### src/rtl/msg_scroller_if.sv
// Control and display bundle for the scrolling message driver.
// master drives the controls; slave is the scroller itself.
interface msg_scroller_if;
   logic       en;
   logic       step;
   logic       dir;
   logic [3:0] letra;
   logic [3:0] digit_sel;
   logic [3:0] pos;
   logic       wrap;

   modport master (
      output en, step, dir,
      input  letra, digit_sel, pos, wrap
   );

   modport slave (
      input  en, step, dir,
      output letra, digit_sel, pos, wrap
   );
endinterface

### src/rtl/msg_scroller.sv
// Scrolls a fixed 12-letter message across a 4-digit multiplexed
// display, auto-timed or stepped by hand.
module msg_scroller #(
   parameter int SCROLL_DIV = 10_000_000,
   parameter int MUX_DIV    = 10_000
) (
   input logic          clk,
   input logic          reset,
   msg_scroller_if.slave bus
);
   localparam int SW = $clog2(SCROLL_DIV);
   localparam int MW = $clog2(MUX_DIV);
   localparam logic [SW-1:0] SCROLL_TOP = SW'(SCROLL_DIV - 1);
   localparam logic [MW-1:0] MUX_TOP    = MW'(MUX_DIV - 1);

   logic [SW-1:0] scnt, scnt_n;
   logic [MW-1:0] mcnt, mcnt_n;
   logic [3:0]    head, head_n;
   logic [1:0]    d, d_n;
   logic          step_q;
   logic          adv;
   logic          wrap_n;
   logic [4:0]    sum;
   logic [3:0]    idx;
   logic [3:0]    code;

   always_comb begin
      scnt_n = scnt;
      mcnt_n = mcnt + 1'b1;
      head_n = head;
      d_n    = d;
      adv    = 1'b0;
      wrap_n = 1'b0;

      // manual steps only count while auto-scroll is paused
      if (bus.en) begin
         if (scnt == SCROLL_TOP) begin
            scnt_n = '0;
            adv    = 1'b1;
         end else begin
            scnt_n = scnt + 1'b1;
         end
      end else if (bus.step && !step_q) begin
         adv = 1'b1;
      end

      if (mcnt == MUX_TOP) begin
         mcnt_n = '0;
         d_n    = d + 2'd1;
      end

      if (adv) begin
         if (bus.dir) begin
            if (head == 4'd0) begin
               head_n = 4'd11;
               wrap_n = 1'b1;
            end else begin
               head_n = head - 4'd1;
            end
         end else begin
            if (head == 4'd11) begin
               head_n = 4'd0;
               wrap_n = 1'b1;
            end else begin
               head_n = head + 4'd1;
            end
         end
      end
   end

   always_comb begin
      sum = {1'b0, head_n} + {3'b000, d_n};
      idx = (sum >= 5'd12) ? 4'(sum - 5'd12) : sum[3:0];
   end

   // A,B,D,U,L,-,J,O,S,E map to codes 0..9; the tail is blank
   always_comb begin
      code = 4'd15;
      case (idx)
         4'd0, 4'd1, 4'd2, 4'd3, 4'd4,
         4'd5, 4'd6, 4'd7, 4'd8, 4'd9: code = idx;
         default:                      code = 4'd15;
      endcase
   end

   always_ff @(posedge clk) begin
      if (reset) begin
         scnt          <= '0;
         mcnt          <= '0;
         head          <= 4'd0;
         d             <= 2'd0;
         step_q        <= 1'b0;
         bus.letra     <= 4'd0;
         bus.digit_sel <= 4'b0001;
         bus.pos       <= 4'd0;
         bus.wrap      <= 1'b0;
      end else begin
         scnt          <= scnt_n;
         mcnt          <= mcnt_n;
         head          <= head_n;
         d             <= d_n;
         step_q        <= bus.step;
         bus.letra     <= code;
         bus.digit_sel <= 4'b0001 << d_n;
         bus.pos       <= head_n;
         bus.wrap      <= wrap_n;
      end
   end
endmodule

### src/flat_wrapper.sv
// flat-port wrapper written by rule: the top's interface ports become plain ports
module msg_scroller_flat 
#(
   parameter int SCROLL_DIV = 10_000_000,
   parameter int MUX_DIV    = 10_000
)
  (clk, reset, bus_en, bus_step, bus_dir, bus_letra, bus_digit_sel, bus_pos, bus_wrap);
  msg_scroller_if bus_i ();
  input logic clk;
  input logic reset;
  input wire logic [$bits(bus_i.en)-1:0] bus_en;
  input wire logic [$bits(bus_i.step)-1:0] bus_step;
  input wire logic [$bits(bus_i.dir)-1:0] bus_dir;
  output wire logic [$bits(bus_i.letra)-1:0] bus_letra;
  output wire logic [$bits(bus_i.digit_sel)-1:0] bus_digit_sel;
  output wire logic [$bits(bus_i.pos)-1:0] bus_pos;
  output wire logic [$bits(bus_i.wrap)-1:0] bus_wrap;
  assign bus_i.en = bus_en;
  assign bus_i.step = bus_step;
  assign bus_i.dir = bus_dir;
  assign bus_letra = bus_i.letra;
  assign bus_digit_sel = bus_i.digit_sel;
  assign bus_pos = bus_i.pos;
  assign bus_wrap = bus_i.wrap;
  msg_scroller #(.SCROLL_DIV(SCROLL_DIV), .MUX_DIV(MUX_DIV)) u_core (.clk(clk), .reset(reset), .bus(bus_i));
endmodule
### config.mk
export PLATFORM = asap7
export DESIGN_NAME = msg_scroller_flat
export DESIGN_NICKNAME = d
export VERILOG_FILES = /design/src/rtl/msg_scroller_if.sv /design/src/rtl/msg_scroller.sv /design/src/flat_wrapper.sv
export SDC_FILE = /design/constraint.sdc
export NUM_CORES = 1
export LEC_CHECK = 0
export ABC_AREA = 1
export BUFFER_PORTS_ARGS = -buffer_cell BUFx2_ASAP7_75t_R
export CORE_MARGIN = 2
export CORE_UTILIZATION = 60
export CORNER = BC
export DETAILED_ROUTE_END_ITERATION = 10
export PLACE_DENSITY = 0.8
export SLEW_MARGIN = 20
export SYNTH_ARGS = -nofsm -noshare
export SYNTH_HDL_FRONTEND = slang
export SYNTH_SLANG_ARGS = --single-unit
### constraint.sdc
# times in ps, capacitances in fF
create_clock -name clk -period 340 [get_ports clk]
set_clock_uncertainty 10 [all_clocks]
set_input_delay 68 -clock clk [delete_from_list [all_inputs] [get_ports clk]]
set_output_delay 68 -clock clk [all_outputs]
set_load 5 [all_outputs]
; Word-level counts from Yosys, hierarchy flattened
; Cells that the tools add are included.
[word_totals]
word_cells = 51
register_bits = 54
in_bits = 5
output_inout_bits = 13
[classes]
shifts = 1
bitwise_logic = 1
n_addsub = 7
magnitude_cmp = 1
muxes = 14
n_eq_ne = 12
n_reduce_logical = 7
[op_table]
columns = cell, n
row1 = "24-bit by 1-bit adder with 24-bit output, second input constant", 1
row2 = "24-bit equality test, second input constant", 1
row3 = 24-bit 2-to-1 mux, 1
row4 = 4-bit 2-to-1 mux, 6
row5 = "4-bit by 3-bit equality test with 1-bit output, second input constant", 4
row6 = "14-bit by 1-bit adder with 14-bit output, second input constant", 1
row7 = "14-bit equality test, second input constant", 1
row8 = "4-bit equality test, second input constant", 3
row9 = 10-bit OR reduction, 1
row10 = "4-bit by 2-bit equality test with 1-bit output, second input constant", 2
row11 = 4-bit logical NOT, 2
row12 = 1-bit 2-to-1 mux, 6
row13 = 4-bit by 2-bit adder with 5-bit output, 1
row14 = "5-bit by 4-bit greater-or-equal comparator with 1-bit output, second input constant", 1
row15 = "4-bit by 1-bit adder with 4-bit output, second input constant", 1
row16 = "4-bit by 1-bit equality test with 1-bit output, second input constant", 1
row17 = 2-bit OR reduction, 2
row18 = "1-bit by 2-bit left shift with 4-bit output, first input constant", 1
row19 = "4-bit by 1-bit subtractor with 4-bit output, second input constant", 1
row20 = "4-bit subtractor, second input constant", 1
row21 = "2-bit by 1-bit adder with 2-bit output, second input constant", 1
row22 = 2-bit 2-to-1 mux, 1
row23 = 1-bit logical AND, 1
row24 = 1-bit logical NOT, 1
row25 = 1-bit inverter, 1

; Logic depth before layout (Yosys ltp)
; Gate-level depths: netlist (run 1).
[logic_depth]
ltp_word = 11
mapped_depth = 16
mapped_depth_nobuf = 15

; Worst setup path after synthesis (run 1)
; No wires, ideal clock.
[synth_timing]
path_type = in2reg
start = input port bus_en
end = register, netlist name u_core.bus.letra[2]
cell_stages = 15
slack_ps = 33.9
t_required_ps = 315.8
arrival_ps = 282.0
cell_sequence = BUFx12f > INVx8 > NOR2x2 > NAND3x2 > NOR2x2 > AOI21x1 > XOR2x2 > NOR2x1 > FAx1 > INVx1 > OAI21x1 > NOR2x2 > INVx2 > NAND2x1 > AOI21x1
[synth_via]
elab_chain_len = 8
elab_cells_between_ends = 18
[synth_rtl]
columns = item, line_no
row1 = "start, declared", flat_wrapper.sv:11  ; input wire logic [$bits(bus_i.en)-1:0] bus_en;
row2 = 1-bit 2-to-1 mux *, msg_scroller.sv:36  ; if (bus.en) begin
row3 = 4-bit 2-to-1 mux *, msg_scroller.sv:52  ; if (adv) begin
row4 = 4-bit by 2-bit adder with 5-bit output *, msg_scroller.sv:72  ; sum = {1'b0, head_n} + {3'b000, d_n};
row5 = 4-bit subtractor or 5-bit by 4-bit greater-or-equal comparator with 1-bit output (tied branches), msg_scroller.sv:73  ; idx = (sum >= 5'd12) ? 4'(sum - 5'd12) : sum[3:0];
row6 = 4-bit 2-to-1 mux *, msg_scroller.sv:73
row7 = "4-bit by 1-bit equality test with 1-bit output, or another cell as far along", msg_scroller.sv:79  ; case (idx)
row8 = 10-bit OR reduction, msg_scroller.sv:79
row9 = 4-bit 2-to-1 mux *, msg_scroller.sv:79
; Every way passes the cells marked *; elsewhere a longest branch is shown, timed or not.
; A chain may end at the register's enable or synchronous reset.

; Worst setup path after layout (run 1)
[layout_timing]
start = register u_core.scnt[13]
end = register, netlist name u_core.bus.letra[2]
[layout_via]
elab_chain_len = 10
elab_cells_between_ends = 20
[layout_rtl]
columns = item, line_no
row1 = "start, declared", msg_scroller.sv:16  ; logic [SW-1:0] scnt, scnt_n;
row2 = "start signal, assigned", msg_scroller.sv:98  ; scnt <= scnt_n;
row3 = 24-bit equality test *, msg_scroller.sv:37  ; if (scnt == SCROLL_TOP) begin
row4 = 1-bit 2-to-1 mux *, msg_scroller.sv:37
row5 = 1-bit 2-to-1 mux *, msg_scroller.sv:36
row6 = 4-bit 2-to-1 mux *, msg_scroller.sv:52
row7 = 4-bit by 2-bit adder with 5-bit output *, msg_scroller.sv:72
row8 = 4-bit subtractor or 5-bit by 4-bit greater-or-equal comparator with 1-bit output (tied branches), msg_scroller.sv:73
row9 = 4-bit 2-to-1 mux *, msg_scroller.sv:73
row10 = "4-bit by 1-bit equality test with 1-bit output, or another cell as far along", msg_scroller.sv:79
row11 = 10-bit OR reduction, msg_scroller.sv:79
row12 = 4-bit 2-to-1 mux *, msg_scroller.sv:79
; Marked as above.

==> metrics.txt, run 1 <==
Routed WL 649 um; number of synthesis warnings 1; CP Cell Sequence NAND2x2 -> NOR2x1 -> NAND2x1 -> NOR2x2 -> AOI21x1 -> XOR2x2 -> NOR2x1 -> FAx1 -> INVx1 -> OAI21x1 -> NOR2x2 -> INVx2 -> NAND2x1 -> AOI21x1; worst r2r src u_core.scnt[13]$_SDFFE_PP0P_; I/O Buffers 17; Reg2Reg Setup Slack 47 ps; ant diodes 0; Cells after Synth between 300 and 400; via count approximately 2800; reg2reg end u_core.bus.letra[2]$_SDFF_PP0_; crit path max-delay cell type DFFHQNx1; Max-Cap Viols 0; Clock Pin Slew Worst Setup and Hold Paths around 38 ps; post-layout util between 60% and 70%; clock root buffer BUFx2; vias per cell 6.17; pwr/cell area between 8000 and 9000 nW/um^2; Tcrit/Tclk final a little under nine tenths; crit path buf inv count 2; most frequent cells in the layout 58 x INVx1, 54 x DFFHQNx1, 50 x NOR2x1; worst-path fanout max 7; hold path depth 2; critical path arrival approximately 320 ps; Placed Cells approximately 440; # DRC 0; Synth-to-Final Area Change 6.89%; Core ar. slightly above 70 um^2; Post-synth ARST share 0%; drt pass-1 iters 2; Pleak around 28 nW; CTS hold repair buffers 0; Worst-Skew Late Latency about 45 ps; number of CTS-inserted buffers 5; mean area per synthesized cell roughly 0.12 um^2; R2R depth 14; Die Wd ~13 um; CTS tree built; crit path kind reg -> reg; remaining global-route overflow 0; nature of the critical path endpoint flip-flop; RSZ-0062 raised after global routing no; CTS max path bufs 2; Post-Syn Area about 45 um^2; total power between 0.4 and 0.5 mW; dominant synthesized flop cell DFFHQNx1; dpl hpwl between 500 and 600 um; register area share after synthesis approximately a third; CP Launch Type flip-flop; Critical Path Max Stage Delay around 65 ps; die area roughly 160 um^2; htree depth 2; final hold vios 0; first-pass GRT wire length between 1 and 1.5 mm; Hold Slack between 20 and 30 ps; Worst Hold Launch bus_step; Max-slew headroom 71.0%; Finish-stage setup viols 0; hold endpoint u_core.step_q$_SDFF_PP0_; Die Y approximately 13 um; Yosys top cell area share 35.3%; Non-Filler Instances 450; largest net degree at the start of global routing 18; Slew @ Worst Pin slightly above 90 ps; dominant cells by area after synthesis DFFHQNx1 35%, NOR2x1 9.8%, NAND2x1 8.0%; Data required, critical path 364 ps; share of cells above drive strength 1 between 20% and 30%; most common cell after layout, fill and taps aside INVx1; final slew viol count 0; CP startpoint u_core.scnt[13]$_SDFFE_PP0P_; number of global-route vias before repair 2651; RePlAce Congestion between 0.5 and 0.6; status complete, no violations; Fill cells approximately 400; HP Class in -> reg; Crit path max-delay family simple AND/OR/NAND/NOR gates; Cell variety after synth 35; nets@finish roughly 390; Fmax achieved 3.42 GHz; post-CTS sizing 0; maximum VDD drop about 3500 uV; Rows 31; post-synth top area cell DFFHQNx1; GRT Total Usage a little over 5%; Syn Nets 374; Starting Density between 60% and 70%; setup_tns 0 ps; number of DRC markers in iteration 0 between 40 and 50; clock sinks 54; Ports 18; post-synthesis register bit count 54; WL per Instance between 1 and 1.5 um; setup bufs post-CTS 0; minimum clock period between 200 and 300 ps; Routed Antenna Nets 0
==> worst max-delay path by stage <==
stage | endpoint | slack (ps) | cells past startpoint
finish | u_core.bus.letra[2]$_SDFF_PP0_ | 47 | 14
detailed placement | u_core.bus.letra[2]$_SDFF_PP0_ | 31 | 15
global placement | u_core.bus.letra[2]$_SDFF_PP0_ | 37 | 15
floorplan | u_core.bus.letra[2]$_SDFF_PP0_ | 34 | 15
CTS | u_core.bus.letra[2]$_SDFF_PP0_ | 46 | 14
global route | u_core.bus.letra[2]$_SDFF_PP0_ | 34 | 14
==> synthesized netlist by cell type, types with 2 or more instances <==
| cell type | n |
|---|---|
| AND2x2 | 17 |
| AND3x1 | 33 |
| AND4x1 | 4 |
| AND5x1 | 2 |
| AO21x1 | 13 |
| AOI211x1 | 2 |
| AOI21x1 | 15 |
| BUFx2 | 5 |
| BUFx6f | 2 |
| DFFHQNx1 | 54 |
| INVx1 | 58 |
| INVx2 | 5 |
| NAND2x1 | 41 |
| NAND2x2 | 2 |
| NAND3x1 | 6 |
| NOR2x1 | 50 |
| NOR2x2 | 6 |
| NOR3x1 | 4 |
| OA21x2 | 10 |
| OAI21x1 | 13 |
| OR2x2 | 2 |
| OR4x1 | 5 |
| XOR2x2 | 7 |
==> sequential cells by signal, summed over array words and instances (netlist names) <==
signal and flops:
u_core.scnt 24, u_core.bus.pos 4, u_core.bus.digit_sel 4, u_core.step_q 1
u_core.d 2, u_core.mcnt 14, u_core.bus.wrap 1, u_core.bus.letra 4
==> power breakdown <==
part           internal [mW]  switching, mW  leakage [nW]  total (mW)
logic                 0.0209         0.0322          19.1      0.0531
registers              0.244        0.00455          8.83       0.249
clock network         0.0331         0.0813         0.468       0.114
==> per-layer routing <==
layer,vias up,wire length (um),global-route usage [%]
M7,-,0,0
M6,0,0,0
M5,0,14,1.43
M4,18,33,1.08
M3,84,319,10.2
M2,1474,281,12.1
M1,1199,-,-
==> cell type report <==
class / instances / area (um^2) / share of cell area [%]
well taps: 62 / 1.81 / 3.79
inverters: 64 / 2.97 / 6.23
multi-input cells: 241 / 24.9 / 52.2
flip-flops and latches: 54 / 15.7 / 33.0
clock buffers: 6 / 0.481 / 1.01
clock inverters: 2 / 0.204 / 0.428
repair buffers: 21 / 1.59 / 3.33
==> stage by stage <==
stage | area (um^2) | worst slack (ps)
floorplan | 44.6 | 33.9
global placement | 47.0 | 36.7
detailed placement | 47.0 | 31.5
CTS | 47.7 | 46.4
global route | 47.7 | 34.3
finish | 47.7 | 47.2
==> kinds of logic (layout without fill, tap and decap cells) <==
group                      Yosys count  in the layout  synth area share (%)
and+or+nand+nor                    176            176                  38.5
buffers and inverters               73             93                  8.92
AOI/OAI and AO/OA                   56             56                  14.0
DFF                                 54             54                  35.3
xor gates and xnor gates             8              8                  2.87
adders and majority gates            1              1                 0.457
Power figures use the tool's default switching activity.
==> run 2, diff against run 1 <==
- clock period: 340 -> 270 ps (I/O delays scaled with it)
==> metrics.txt, run 2 (synthesis gave the netlist of run 1 again) <==
Worst Hold Launch bus_step; critical path arrival 285 ps; Pleak between 30 and 40 nW; clock root buffer BUFx2; Reg2Reg Setup Slack a little under 8 ps; final slew viol count 0; WL per Instance between 1 and 1.5 um; # DRC 0; CTS max path bufs 2; M4 WL post-DR roughly 42 um; Synth-to-Final Area Change 14.7%; post-layout util between 70 and 80%; Fmax achieved between 3 and 4 GHz; largest net degree at the start of global routing 17; dpl ws -10.4 ps; hold endpoint u_core.step_q$_SDFF_PP0_; number of CTS-inserted buffers 5; Ports 18; CTS tree built; most frequent cells in the layout 56 x INVx1, 53 x DFFHQNx1, 50 x NOR2x1; RSZ-0062 raised after global routing yes; Clock Pin Slew Worst Setup and Hold Paths between 30 and 40 ps; worst-path fanout max 7; number of global-route vias before repair approximately 2800; final hold vios 0; Largest register FFs 24; GRT Total Usage ~5.3%; Routed Antenna Nets 0; first-pass GRT wire length 1.17 mm; htree depth 2; remaining global-route overflow 0; top layer in use M5; Hold Slack between 10 and 15 ps; clock sinks 54; most common cell after layout, fill and taps aside INVx1; nature of the critical path endpoint flip-flop; minimum clock period 262 ps; Rows 31; Worst-Skew Late Latency between 40 and 50 ps; number of DRC markers in iteration 0 33; ant diodes 0; crit path kind reg -> reg; Routed WL 685 um; Data required, critical path 293 ps; Finish-stage setup viols 0; CP Launch Type flip-flop; via count 2953; vias per cell about 6.1; Core ar. about 70 um^2; WL M2 between 200 and 300 um; nets@finish around 430; Non-Filler Instances 488; Biggest register u_core.scnt; RePlAce Congestion around 0.58; worst r2r src u_core.scnt[4]$_SDFFE_PP0P_; hold path depth 2; status complete, no violations; die area approximately 160 um^2; I/O Buffers 17; share of cells above drive strength 1 29.6%; Tcrit/Tclk final approximately 100%; R2R depth 14; Placed Cells 465; Max-Cap Viols 0; Die Y around 13 um; setup_tns 0 ps; drt pass-1 iters 3; Slew @ Worst Pin roughly 55 ps; wire length on M3 around 330 um; Starting Density a little over three fifths; crit path setup slack, layout slightly below 8 ps; Die Wd approximately 13 um; pwr/cell area ~10000 nW/um^2; HP Class in -> reg; dpl hpwl about 550 um; reg2reg end u_core.bus.letra[2]$_SDFF_PP0_; Max-slew headroom 82.7%; maximum VDD drop roughly 3800 uV; biggest registers after layout u_core.scnt (24), u_core.mcnt (14)
-- run 2: worst max path at each step --
stage,cells past startpoint,start,slack (ps),end
after floorplan,15,bus_en,-22,u_core.bus.letra[2]$_SDFF_PP0_
after global placement,16,bus_en,-6,u_core.bus.letra[2]$_SDFF_PP0_
after detailed placement,16,bus_en,-10,u_core.bus.letra[2]$_SDFF_PP0_
after CTS,12,u_core.mcnt[0]$_SDFF_PP0_,0.4,u_core.bus.letra[2]$_SDFF_PP0_
after global routing,14,u_core.scnt[8]$_SDFFE_PP0P_,-3,u_core.bus.letra[2]$_SDFF_PP0_
final,14,u_core.scnt[4]$_SDFFE_PP0P_,8,u_core.bus.letra[2]$_SDFF_PP0_
-- run 2: layout make-up --
| class | count | area (um^2) |
|---|---|---|
| inverters | 64 | 3.00 |
| clock inverters | 2 | 0.175 |
| fillers | 400 | 20.2 |
| well taps | 62 | 1.81 |
| clock buffers | 5 | 0.365 |
| multi-input cells | 241 | 25.0 |
| flip-flops and latches | 54 | 15.8 |
| repair buffers | 60 | 5.06 |
-- run 2: critical path, stage by stage (launching register included) --
cell      delay (ps)
DFFHQNx1          50
NOR2x2            20
NAND2x1           16
NOR2x1             9
NAND2x1           11
OAI21x1           13
NOR2x1             9
AO21x1            18
FAx1              20
INVx1             16
OAI21x1           17
BUFx6f            16
OAI21x1            5
NAND2x1            9
AOI21x1            8
-- run 2: layer usage --
metal  vias up  global-route usage (%)
M7           -                       0
M6           0                       0
M5           0                    1.26
M4          13                    1.32
M3         102                    11.0
M2        1563                    11.9
M1        1275                       -
-- run 2: stage by stage --
step	total power, mW	instance area, um^2
floorplan	0.382	44.6
global placement	0.396	49.0
detailed placement	0.396	49.0
CTS	0.516	49.8
global route	0.529	51.2
finish	0.514	51.2
-- run 2: repair_timing --
item / 4_1_cts / 5_1_grt
resized for setup: 0 / 4
setup buffers: 2 / 14
pin swaps: 0 / 13
cloned: 0 / 0
setup endpoints to repair: 2 / 3
hold buffers: 0 / 0
hold endpoints to repair: 0 / 0
-- run 2: report_power, final --
| part | switching [mW] | total, mW | internal (mW) | leakage (nW) |
|---|---|---|---|---|
| clock network | 0.0981 | 0.129 | 0.0313 | 0.348 |
| logic | 0.0418 | 0.0720 | 0.0302 | 24.6 |
| registers | 0.00537 | 0.313 | 0.308 | 8.87 |
| total | 0.145 | 0.514 | 0.369 | 33.8 |
==> run 3, diff against run 2 <==
- CELL_PAD_IN_SITES_DETAIL_PLACEMENT: not set -> 0
- CELL_PAD_IN_SITES_GLOBAL_PLACEMENT: not set -> 1
- CORE_UTILIZATION: 60 -> 48
- PLACE_DENSITY: 0.8 -> not set
- PLACE_DENSITY_LB_ADDON: not set -> 0.1
- RECOVER_POWER: not set -> 100
==> metrics.txt, run 3 (synthesis gave the netlist of run 1 again) <==
status complete, no violations; # DRC 0; final slew viol count 0; worst-path fanout max 3; Fmax achieved about 3.8 GHz; share of cells above drive strength 1 ~28%; remaining global-route overflow 0; Pleak approximately 33 nW; Synth-to-Final Area Change 13.9%; Tcrit/Tclk final 96.5%; Hold Slack around 14 ps; first-pass GRT wire length 1.21 mm; Die Wd between 10 and 15 um; number of DRC markers in iteration 0 47; Data required, critical path 293 ps; Biggest register u_core.scnt; via count ~2900; Fill cells just over 500; Die Y 13.6 um; CP Launch Type flip-flop; Max-slew headroom between 80 and 90%; clock sinks 54; I/O Buffers 17; number of global-route vias before repair between 2000 and 3000; HP Class in -> reg; vias per cell approximately 6; final hold vios 0; RePlAce Congestion between 0.5 and 0.6; setup_tns 0 ps; Starting Density 49.4%; R2R depth 15; most common cell after layout, fill and taps aside INVx1; Clock Pin Slew Worst Setup and Hold Paths 35 ps; Finish-stage setup viols 0; Slew @ Worst Pin between 50 and 60 ps; Non-Filler Instances 490; CTS tree built; pwr/cell area roughly 10000 nW/um^2; htree depth 2; biggest registers after layout u_core.scnt (24), u_core.mcnt (14); Worst-Skew Late Latency between 40 and 50 ps; Max-Cap Viols 0; dpl hpwl between 500 and 600 um; WL M2 330 um; maximum VDD drop 2720 uV; RSZ-0062 raised after global routing yes; nets@finish 426; clock root buffer BUFx2; Routed WL approximately 700 um; crit path kind reg -> reg; die area ~190 um^2; GRT Total Usage about 5%; Placed Cells around 470; M4 WL post-DR around 34 um; drt pass-1 iters 2; critical path arrival about 280 ps; Post-Layout Inst Area roughly 50 um^2; total power a little over 0.5 mW; wire length on M3 about 330 um; Largest register FFs 24; Routed Antenna Nets 0; ant diodes 0; minimum clock period roughly 260 ps; Core ar. roughly 90 um^2; nature of the critical path endpoint flip-flop; number of CTS-inserted buffers 5; largest net degree at the start of global routing 16; most frequent cells in the layout 58 x INVx1, 52 x DFFHQNx1, 50 x NOR2x1; Rows 35; hold path depth 2; CTS hold repair buffers 0; Ports 18; CTS max path bufs 2; WL per Instance 1.44 um; placed cell area slightly below 50 um^2
## run 3: cell types whose count changed in the layout (fill, tap and decap cells not counted), sizes merged
| cell | change |
|---|---|
| BUF | -5 |
| INV | -1 |
## run 3: worst max-delay path, cell delays in order, from the launching register on
cell	delay (ps)
DFFHQNx1	46
INVx2	9
NAND2x1	11
NOR2x1	9
NAND2x1	15
NOR2x2	10
AOI21x1	13
XOR2x2	29
NOR2x1	11
FAx1	21
INVx1	15
OAI21x1	13
NOR2x2	13
INVx2	7
NAND2x1	7
AOI21x1	8
## run 3: path summary, 6_finish.rpt
| check | start | endpoint | slack [ps] |
|---|---|---|---|
| worst max register to register | u_core.scnt[12]$_SDFFE_PP0P_ | u_core.bus.letra[2]$_SDFF_PP0_ | 10 |
| worst min-delay path | bus_step | u_core.step_q$_SDFF_PP0_ | 14 |
| worst max-delay path | u_core.scnt[12]$_SDFFE_PP0P_ | u_core.bus.letra[2]$_SDFF_PP0_ | 10 |
| worst min register to register | u_core.scnt[1]$_SDFFE_PP0P_ | u_core.scnt[1]$_SDFFE_PP0P_ | 38 |
## run 3: what timing repair did
item                       in CTS  in global routing
cloned                          0                  0
setup endpoints to repair       2                  3
gates resized for setup         0                  3
setup buffers                   2                  8
pin swaps                       0                 10
## run 3: routing by layer
layer  global-route usage [%]  vias to the layer above  share of wire [%]
M7                          0                        -                  0
M6                          0                        0                  0
M5                       1.04                        0                1.3
M4                       1.39                       15                4.8
M3                       9.36                       74                 47
M2                       12.0                     1590                 47
M1                          -                     1264                  -
## run 3: final cells by class
| class | instances | area [um^2] | share of cell area, % |
|---|---|---|---|
| repair buffers | 54 | 4.46 | 8.77 |
| clock buffers | 6 | 0.481 | 0.946 |
| multi-input cells | 241 | 25.0 | 49.3 |
| flip-flops and latches | 54 | 15.8 | 31.0 |
| well taps | 70 | 2.04 | 4.01 |
| clock inverters | 1 | 0.0729 | 0.143 |
| inverters | 64 | 2.97 | 5.85 |
## run 3: power breakdown
| group | internal (mW) | switching (mW) | total [mW] |
|---|---|---|---|
| clock network | 0.0366 | 0.0945 | 0.131 |
| registers | 0.307 | 0.00548 | 0.313 |
| logic | 0.0306 | 0.0418 | 0.0724 |
## run 3: stage by stage
stage,util [%],setup slack [ps]
after floorplan,-,-22.1
after global placement,54.6,-7.41
after detailed placement,54.6,-11.5
after CTS,55.4,0.933
after global routing,56.3,-2.87
final,56.3,9.56
